$ cat config.mk
export PLATFORM = asap7
export DESIGN_NAME = i2c_reg_sequencer
export DESIGN_NICKNAME = d
export VERILOG_FILES = /design/src/rtl/i2c_seq_pkg.sv /design/src/rtl/i2c_seq_timeout.sv /design/src/rtl/i2c_reg_sequencer.sv
export SDC_FILE = /design/constraint.sdc
export NUM_CORES = 1
export LEC_CHECK = 0
export ABC_AREA = 0
export ABC_CLOCK_PERIOD_IN_PS = 210
export BUFFER_PORTS_ARGS = -buffer_cell BUFx2_ASAP7_75t_R
export CORE_MARGIN = 1
export CORE_UTILIZATION = 35
export CORNER = BC
export CTS_BUF_LIST = BUFx2_ASAP7_75t_R BUFx4_ASAP7_75t_R BUFx8_ASAP7_75t_R
export DETAILED_ROUTE_END_ITERATION = 16
export MAX_ROUTING_LAYER = M5
export PLACE_DENSITY_LB_ADDON = 0.1
export SLEW_MARGIN = 15
export SYNTH_ARGS = -nofsm -noshare
export SYNTH_HDL_FRONTEND = slang
export SYNTH_HIERARCHICAL = 1
export SYNTH_MINIMUM_KEEP_SIZE = 0
export SYNTH_SLANG_ARGS = --single-unit
$ cat constraint.sdc
# times in ps, capacitances in fF
create_clock -name i_Clk -period 210 [get_ports i_Clk]
set_input_delay 0 -clock i_Clk [delete_from_list [all_inputs] [get_ports i_Clk]]
set_output_delay 0 -clock i_Clk [all_outputs]
set_load 5 [all_outputs]
$ cat src/rtl/i2c_seq_pkg.sv
// i2c_seq_pkg: shared state encoding and response error codes for the I2C register sequencer
package i2c_seq_pkg;

    typedef enum logic [2:0] {
        IDLE,
        ADDR_GO,
        ADDR_WAIT,
        DATA_GO,
        DATA_WAIT,
        RESP
    } state_t;

    localparam logic [1:0] ERR_OK      = 2'b00;
    localparam logic [1:0] ERR_MASTER  = 2'b01;
    localparam logic [1:0] ERR_TIMEOUT = 2'b10;

endpackage

$ cat src/rtl/i2c_seq_timeout.sv
// i2c_seq_timeout: saturating wait counter; expired once LIMIT-1 cycles have been counted since the last clear
module i2c_seq_timeout #(
    parameter int LIMIT = 65535
) (
    input  logic i_Clk,
    input  logic i_Rst_n,
    input  logic i_Clr,
    input  logic i_En,
    output logic o_Expired
);

    localparam int TW = (LIMIT > 1) ? $clog2(LIMIT) : 1;

    logic [TW-1:0] r_Count;

    // Count enabled cycles, holding at the limit instead of wrapping
    always_ff @(posedge i_Clk) begin
        if (!i_Rst_n || i_Clr)
            r_Count <= '0;
        else if (i_En && r_Count != TW'(LIMIT - 1))
            r_Count <= r_Count + 1'b1;
    end

    assign o_Expired = r_Count == TW'(LIMIT - 1);

endmodule

$ cat src/rtl/i2c_reg_sequencer.sv
// i2c_reg_sequencer: splits register read/write requests into address and data byte transactions
// for the single-byte I2C master; optional retry on master error with I2C_REG_SEQ_RETRY_EN.
module i2c_reg_sequencer
    import i2c_seq_pkg::*;
#(
    parameter int TIMEOUT_CYCLES = 65535
`ifdef I2C_REG_SEQ_RETRY_EN
    , parameter int MAX_RETRIES = 2
`endif
) (
    input  logic       i_Clk,
    input  logic       i_Rst_n,
    input  logic       i_Req_Valid,
    output logic       o_Req_Ready,
    input  logic       i_Req_Rd,
    input  logic [7:0] i_Req_Reg,
    input  logic [7:0] i_Req_Data,
    output logic       o_Rsp_Valid,
    output logic [7:0] o_Rsp_Data,
    output logic [1:0] o_Rsp_Err,
    output logic       o_Wr_Start,
    output logic       o_Rd_Start,
    output logic [7:0] o_Wr_Byte,
    input  logic       i_Busy,
    input  logic [7:0] i_Rd_Byte,
    input  logic       i_Error
);

    state_t     r_State;
    logic       r_Rd;
    logic [7:0] r_Reg;
    logic [7:0] r_Data;
    logic       r_Seen;
    logic       w_Wait;
    logic       w_Done;
    logic       w_Expired;
    logic       w_Retry;

    assign w_Wait = (r_State == ADDR_WAIT) || (r_State == DATA_WAIT);
    assign w_Done = r_Seen && !i_Busy;

    i2c_seq_timeout #(.LIMIT(TIMEOUT_CYCLES)) u_timeout (
        .i_Clk     (i_Clk),
        .i_Rst_n   (i_Rst_n),
        .i_Clr     ((r_State == ADDR_GO) || (r_State == DATA_GO)),
        .i_En      (w_Wait),
        .o_Expired (w_Expired)
    );

`ifdef I2C_REG_SEQ_RETRY_EN
    localparam int RW = ($clog2(MAX_RETRIES + 1) > 0) ? $clog2(MAX_RETRIES + 1) : 1;

    logic [RW-1:0] r_Retry;

    assign w_Retry = r_Retry < RW'(MAX_RETRIES);

    // Count restarts of the current request; cleared whenever idle
    always_ff @(posedge i_Clk) begin
        if (!i_Rst_n || r_State == IDLE)
            r_Retry <= '0;
        else if (w_Wait && w_Done && i_Error && w_Retry)
            r_Retry <= r_Retry + 1'b1;
    end
`else
    assign w_Retry = 1'b0;
`endif

    // Request sequencing; start pulses and responses are raised on entry so they show in the GO/RESP cycle
    always_ff @(posedge i_Clk) begin
        if (!i_Rst_n) begin
            r_State     <= IDLE;
            r_Rd        <= 1'b0;
            r_Reg       <= 8'h00;
            r_Data      <= 8'h00;
            r_Seen      <= 1'b0;
            o_Req_Ready <= 1'b0;
            o_Rsp_Valid <= 1'b0;
            o_Rsp_Data  <= 8'h00;
            o_Rsp_Err   <= ERR_OK;
            o_Wr_Start  <= 1'b0;
            o_Rd_Start  <= 1'b0;
            o_Wr_Byte   <= 8'h00;
        end else begin
            o_Wr_Start  <= 1'b0;
            o_Rd_Start  <= 1'b0;
            o_Rsp_Valid <= 1'b0;
            case (r_State)
                IDLE: begin
                    o_Req_Ready <= 1'b1;
                    if (i_Req_Valid && o_Req_Ready) begin
                        r_Rd        <= i_Req_Rd;
                        r_Reg       <= i_Req_Reg;
                        r_Data      <= i_Req_Data;
                        o_Req_Ready <= 1'b0;
                        o_Wr_Byte   <= i_Req_Reg;
                        o_Wr_Start  <= 1'b1;
                        r_State     <= ADDR_GO;
                    end
                end
                ADDR_GO, DATA_GO: begin
                    r_Seen  <= i_Busy;
                    r_State <= (r_State == ADDR_GO) ? ADDR_WAIT : DATA_WAIT;
                end
                ADDR_WAIT, DATA_WAIT: begin
                    if (i_Busy)
                        r_Seen <= 1'b1;
                    if (w_Done && i_Error && w_Retry) begin
                        o_Wr_Byte  <= r_Reg;
                        o_Wr_Start <= 1'b1;
                        r_State    <= ADDR_GO;
                    end else if (w_Done && !i_Error && r_State == ADDR_WAIT) begin
                        o_Wr_Byte  <= r_Rd ? o_Wr_Byte : r_Data;
                        o_Wr_Start <= !r_Rd;
                        o_Rd_Start <= r_Rd;
                        r_State    <= DATA_GO;
                    end else if (w_Done) begin
                        o_Rsp_Valid <= 1'b1;
                        o_Rsp_Err   <= i_Error ? ERR_MASTER : ERR_OK;
                        o_Rsp_Data  <= (r_State == DATA_WAIT && r_Rd) ? i_Rd_Byte : 8'h00;
                        r_State     <= RESP;
                    end else if (w_Expired) begin
                        o_Rsp_Valid <= 1'b1;
                        o_Rsp_Err   <= ERR_TIMEOUT;
                        o_Rsp_Data  <= 8'h00;
                        r_State     <= RESP;
                    end
                end
                RESP: begin
                    o_Req_Ready <= 1'b1;
                    r_State     <= IDLE;
                end
                default: r_State <= IDLE;
            endcase
        end
    end

endmodule

; Word level (Yosys, flattened, before mapping)
; Cells that the tools add are included.
[classes]
addsub = 1
n_eq_ne = 12
n_mux = 25
bitwise = 2
n_reduce_logical = 28
[op_table]
columns = operator, count
row1 = $mux W8, 6
row2 = $add A16 B1 Y16 const B, 1
row3 = $eq A16 B16 Y1 const B, 1
row4 = $ne A16 B16 Y1 const B, 1
row5 = $pmux W8 S2, 1
row6 = $mux W3, 5
row7 = $pmux W3 S3, 1
row8 = $ne A2 B2 Y1 const B, 4
row9 = $reduce_and A2 Y1, 4
row10 = $reduce_bool A2 Y1, 4
row11 = $mux W1, 7
row12 = $eq A3 B2 Y1 const B, 2
row13 = $eq A3 B3 Y1 const B, 2
row14 = $logic_and A1 B1 Y1, 6
row15 = $pmux W1 S2, 3
row16 = $reduce_and A3 Y1, 2
row17 = $reduce_or A2 Y1, 3
row18 = $logic_not A1 Y1, 4
row19 = $mux W2, 2
row20 = $ne A4 B3 Y1 const B, 1
row21 = $reduce_and A4 Y1, 1
row22 = $eq A3 B1 Y1 const B, 1
row23 = $logic_not A3 Y1, 1
row24 = $logic_or A1 B1 Y1, 3
row25 = $not A1 Y1, 2
[totals]
ff_bits = 51
output_inout_bits = 22

; Logic depth before layout (Yosys ltp)
[depth]
word_depth = 6
ltp_mapped = 9

; Modules after synthesis
; Netlist, hierarchy kept.
[modules_own_cells]
columns = module, n_inst, cells_each, area_per_inst_um2
row1 = i2c_reg_sequencer, 1, 188, 25.136
row2 = i2c_seq_timeout, 1, 78, 10.979

; Worst setup path after synthesis
; Ideal clock, no wire load.
[synth_path]
kind = register -> register
from = reg r_State[1]
to = reg u_timeout.r_Count[8]
t_arrival_ps = 215.0
required_time_ps = 195.0
slack_ps = -20.0
path_stages_with_launch = 10
path_buffers = 2
period_less_slack_ps = 230.0
path_cell_list = DFFHQNx1 BUFx3 XOR2x2 NAND2x2 INVx3 INVx1 OR4x2 BUFx6f XOR2x2 AND2x2
[synth_via]
elab_chain_cells = 3
elab_cells_between_ends = 8
cone_classes = 4 x eq/ne / 4 x reduce/logical
[synth_lines]
columns = element, line
row1 = from (decl), i2c_reg_sequencer.sv:29  ; state_t r_State;
row2 = from (signal assigned), i2c_reg_sequencer.sv:102  ; r_State <= (r_State == ADDR_GO) ? ADDR_WAIT : DATA_WAIT;
row3 = $eq A3 B2 Y1 or $eq A3 B3 Y1 (tied branches), i2c_reg_sequencer.sv:39  ; assign w_Wait = (r_State == ADDR_WAIT) || (r_State == DATA_WAIT);
row4 = $logic_or A1 B1 Y1 (*), i2c_reg_sequencer.sv:39
row5 = net w_Wait, i2c_reg_sequencer.sv:34  ; logic w_Wait;
row6 = $logic_and A1 B1 Y1 (*), i2c_seq_timeout.sv:20  ; else if (i_En && r_Count != TW'(LIMIT - 1))
row7 = to (signal assigned), i2c_seq_timeout.sv:21  ; r_Count <= r_Count + 1'b1;
row8 = to (decl), i2c_seq_timeout.sv:14  ; logic [TW-1:0] r_Count;
; Mark *: on every way through the listed nets, which the timed path passes. The rest lies on a longest branch.
; A chain may end at the register's enable or synchronous reset.

; Worst setup path after layout
[layout_path]
from = reg u_timeout.r_Count[6]
to = reg r_State[0]
[layout_via]
elab_chain_cells = 3
[layout_lines]
columns = element, line
row1 = $eq A16 B16 Y1, i2c_seq_timeout.sv:24  ; assign o_Expired = r_Count == TW'(LIMIT - 1);
row2 = net w_Expired, i2c_reg_sequencer.sv:36  ; logic w_Expired;
row3 = $ne A4 B3 Y1 (no line), -
row4 = $reduce_and A2 Y1 (no line), -
; The timed path passes the listed nets, and every way through them passes these cells.

==> flow_summary.yaml <==
run_status:
  status: "finished, final reports clean"
sta:
  setup_ws_ps: 5.622
  setup_viol: 0
  hold-worst-slack_ps: 3.659
  rsz0062_at_grt: "no"
  slew_headroom_pct: 73.01
  finalHoldViolCount: 0
  worst_pin_slew_ps: 86.36
  report.final.slew_viol_count: 0
  fmax_ghz: 4.893
  clock_skew_ps: 7.444
  min_period_ps: 204.4
  timing.final.crit_share_pct: 97.32
pwr:
  p_leak_nw: 31.19
  power_mw: 1.229
  p_per_area_mw_per_mm2: 25350
  vdd_drop_max_mv: 8.582
global_routing:
  grt_pass1_wl_um: 1198
  overflow: 0
  grt_pass1_vias: 2792
  grt_max_degree: 37
  grt_use_total_pct: 7.892
synthesis:
  synth_most_common_cell: "DFFHQNx1"
  yosys_warnings: 33
  synthTopCellsByCount: "DFFHQNx1, INVx1, OA211x2"
  async_reset_ff_share_pct: 0
  netlist_top_cells_area: "DFFHQNx1, OA211x2, AO211x2, INVx1, AND3x1"
  synth-seq-cells: 51
  netlist.area_leader.share_pct: 41.18
  synth.distinct_cells: 34
  avgSynthCellArea_um2: 0.1358
  postSynthCellCount: 266
  yosysTopAreaCell: "DFFHQNx1"
  synth_area_um2: 36.12
  synth_nets: 296
  synth-seq-area-share_pct: 41.18
  synth_ff_type: "DFFHQNx1"
cells_and_area:
  layout-drive-gt1-share_pct: 56.58
  fillerInstances: 528
  final_util_pct: 48.04
  instances_no_fill: 477
  multi_input_area_um2: 17.99
  synthToLayoutAreaGrowth_pct: 34.19
  nets: 432
  seq_area_um2: 14.87
  antenna_cells: 0
detailed_routing:
  wl_m3_um: 355
  routed_wl_um: 710
  drc: 0
  drt-initial-drc-count: 61
  num_vias: 2801
  vias_per_cell: 5.872
  wl_m2_um: 281
  avgRoutedWirePerCell_um: 1.488
  dr_wl_m4_um: 35
  dr.pass1.iters: 3
  antenna_left: 0
setup_path:
  crit_required_ps: 242
  worstSetupPathType: "reg2reg"
  path_buf_inv: 2
  startpoint_type: "flip-flop"
  worstPathMaxFanout: 3
  cp_cell_sequence: "OR4x1 -> OR2x6 -> OR5x1 -> INVx2 -> NOR2x1 -> BUFx3 -> AO21x1 -> AOI21x1"
  critPathTopFamily: "simple AND/OR/NAND/NOR gates"
  slowest_stage: "DFFHQNx1"
  slowest_delay_ps: 43
  critPathArrivalTime_ps: 237
  cp-end-kind: "flip-flop"
floorplan:
  dieArea_um2: 147.8
  die_h_um: 12.16
  die_w_um: 12.16
  initial_core_util_pct: 35.80
  core_area_um2: 100.9
  row_count: 37
  io_pins: 52
clocking:
  cts_buffers: 5
  clock_sinks: 51
  clkTransAtPathRegs_ps: 36
  clk-insertion-delay-late_ps: 46
  cts-root-buf: "BUFx2"
  clock_path_buffers: 2
  cts_max_level: 2
  cts_tree: "built"
place:
  place_ws_ps: -3.683
  dp.final_hpwl_um: 483.6
  dp.cells: 402
  io_buffers: 51
  gp_congestion: 0.5408
min_path:
  hold_path.class: "in2reg"
run:
  cap_viol_max_count: 0
worst register-to-register path, stage by stage (launching register included):
cell and delay, ps:
DFFHQNx1 43, OR4x1 34, OR2x6 21, OR5x1 34
INVx2 11, NOR2x1 10, BUFx3 15, AO21x1 16
AOI21x1 9
area by class of cell:
cell class / count / share of cell area (%)
clock inverters: 3 / 0.4813
flip-flops and latches: 51 / 30.69
clock buffers: 5 / 0.7521
multi-input cells: 158 / 37.12
repair buffers: 143 / 22.32
inverters: 43 / 4.182
well taps: 74 / 4.452
metrics by stage:
step	cell area, um2	setup TNS, ps
after floorplan	36.29	-49.75
after global placement	42.92	-13.88
after detailed placement	42.92	-27.65
after CTS	47.91	0
after global routing	48.46	0
final	48.46	0
placed cells by master, fill, tap and decap left out, drive strengths merged:
| cell | count |
|---|---|
| BUF | 148 |
| AOI21 | 4 |
| AND2 | 9 |
| OR5 | 3 |
| NOR2 | 6 |
| AOI211 | 2 |
| AO211 | 8 |
| OA21 | 4 |
| AND5 | 2 |
| OAI21 | 11 |
| OR4 | 5 |
| OA211 | 25 |
| OR2 | 12 |
| DFFHQN | 51 |
| XOR2 | 6 |
| AO32 | 9 |
| INV | 46 |
| OR3 | 11 |
| NAND2 | 9 |
| NOR3 | 1 |
| AND3 | 18 |
| AO21 | 11 |
| AND4 | 2 |
routing by layer:
metal,up-vias,part of all wire [%],GRT usage (%)
M7,-,0,-
M6,0,0,-
M5,0,5.4,2.835
M4,45,4.9,1.451
M3,103,50,12.45
M2,1457,40,12.80
M1,1196,-,-
sequential cells by signal, summed over array words and instances (netlist names), 2 cells and up:
| signal | cells |
|---|---|
| o_Rsp_Err | 2 |
| o_Rsp_Data | 8 |
| u_timeout/r_Count | 16 |
| o_Wr_Byte | 8 |
| r_Data | 8 |
| r_State | 3 |
worst paths after layout:
path / slack, ps / to / start / depth (start not counted)
max: 6 / r_State[0] / u_timeout/r_Count[6] / 8
min: 4 / r_Data[3] / i_Req_Data[3] / 4
max reg2reg: 6 / r_State[0] / u_timeout/r_Count[6] / 8
min reg2reg: 43 / o_Rsp_Err[1] / o_Rsp_Err[1] / 1
where the power goes:
part,leakage [nW],switching (mW),internal (mW)
sequential,8.37,0.0341,0.468
clock,0.381,0.126,0.0420
combinational,22.4,0.291,0.267
cells by family (layout without fill, tap and decap cells):
logic type | count (synthesis) | after routing | synth area share (%)
xor gates and xnor gates | 6 | 6 | 2.705
buffers and inverters | 57 | 194 | 9.245
AOI/OAI and AO/OA | 74 | 74 | 25.76
and+or+nand+nor | 78 | 78 | 21.11
DFF | 51 | 51 | 41.18
what timing repair did:
item | 4_1_cts | 5_1_grt
hold buffers | 60 | 5
pin swaps | 0 | 2
gates resized for setup | 1 | 1
hold endpoints to repair | 29 | 5
setup buffers | 0 | 2
endpoints found under the setup margin | 9 | 8
Note: power is estimated with default switching activity, not from simulation.
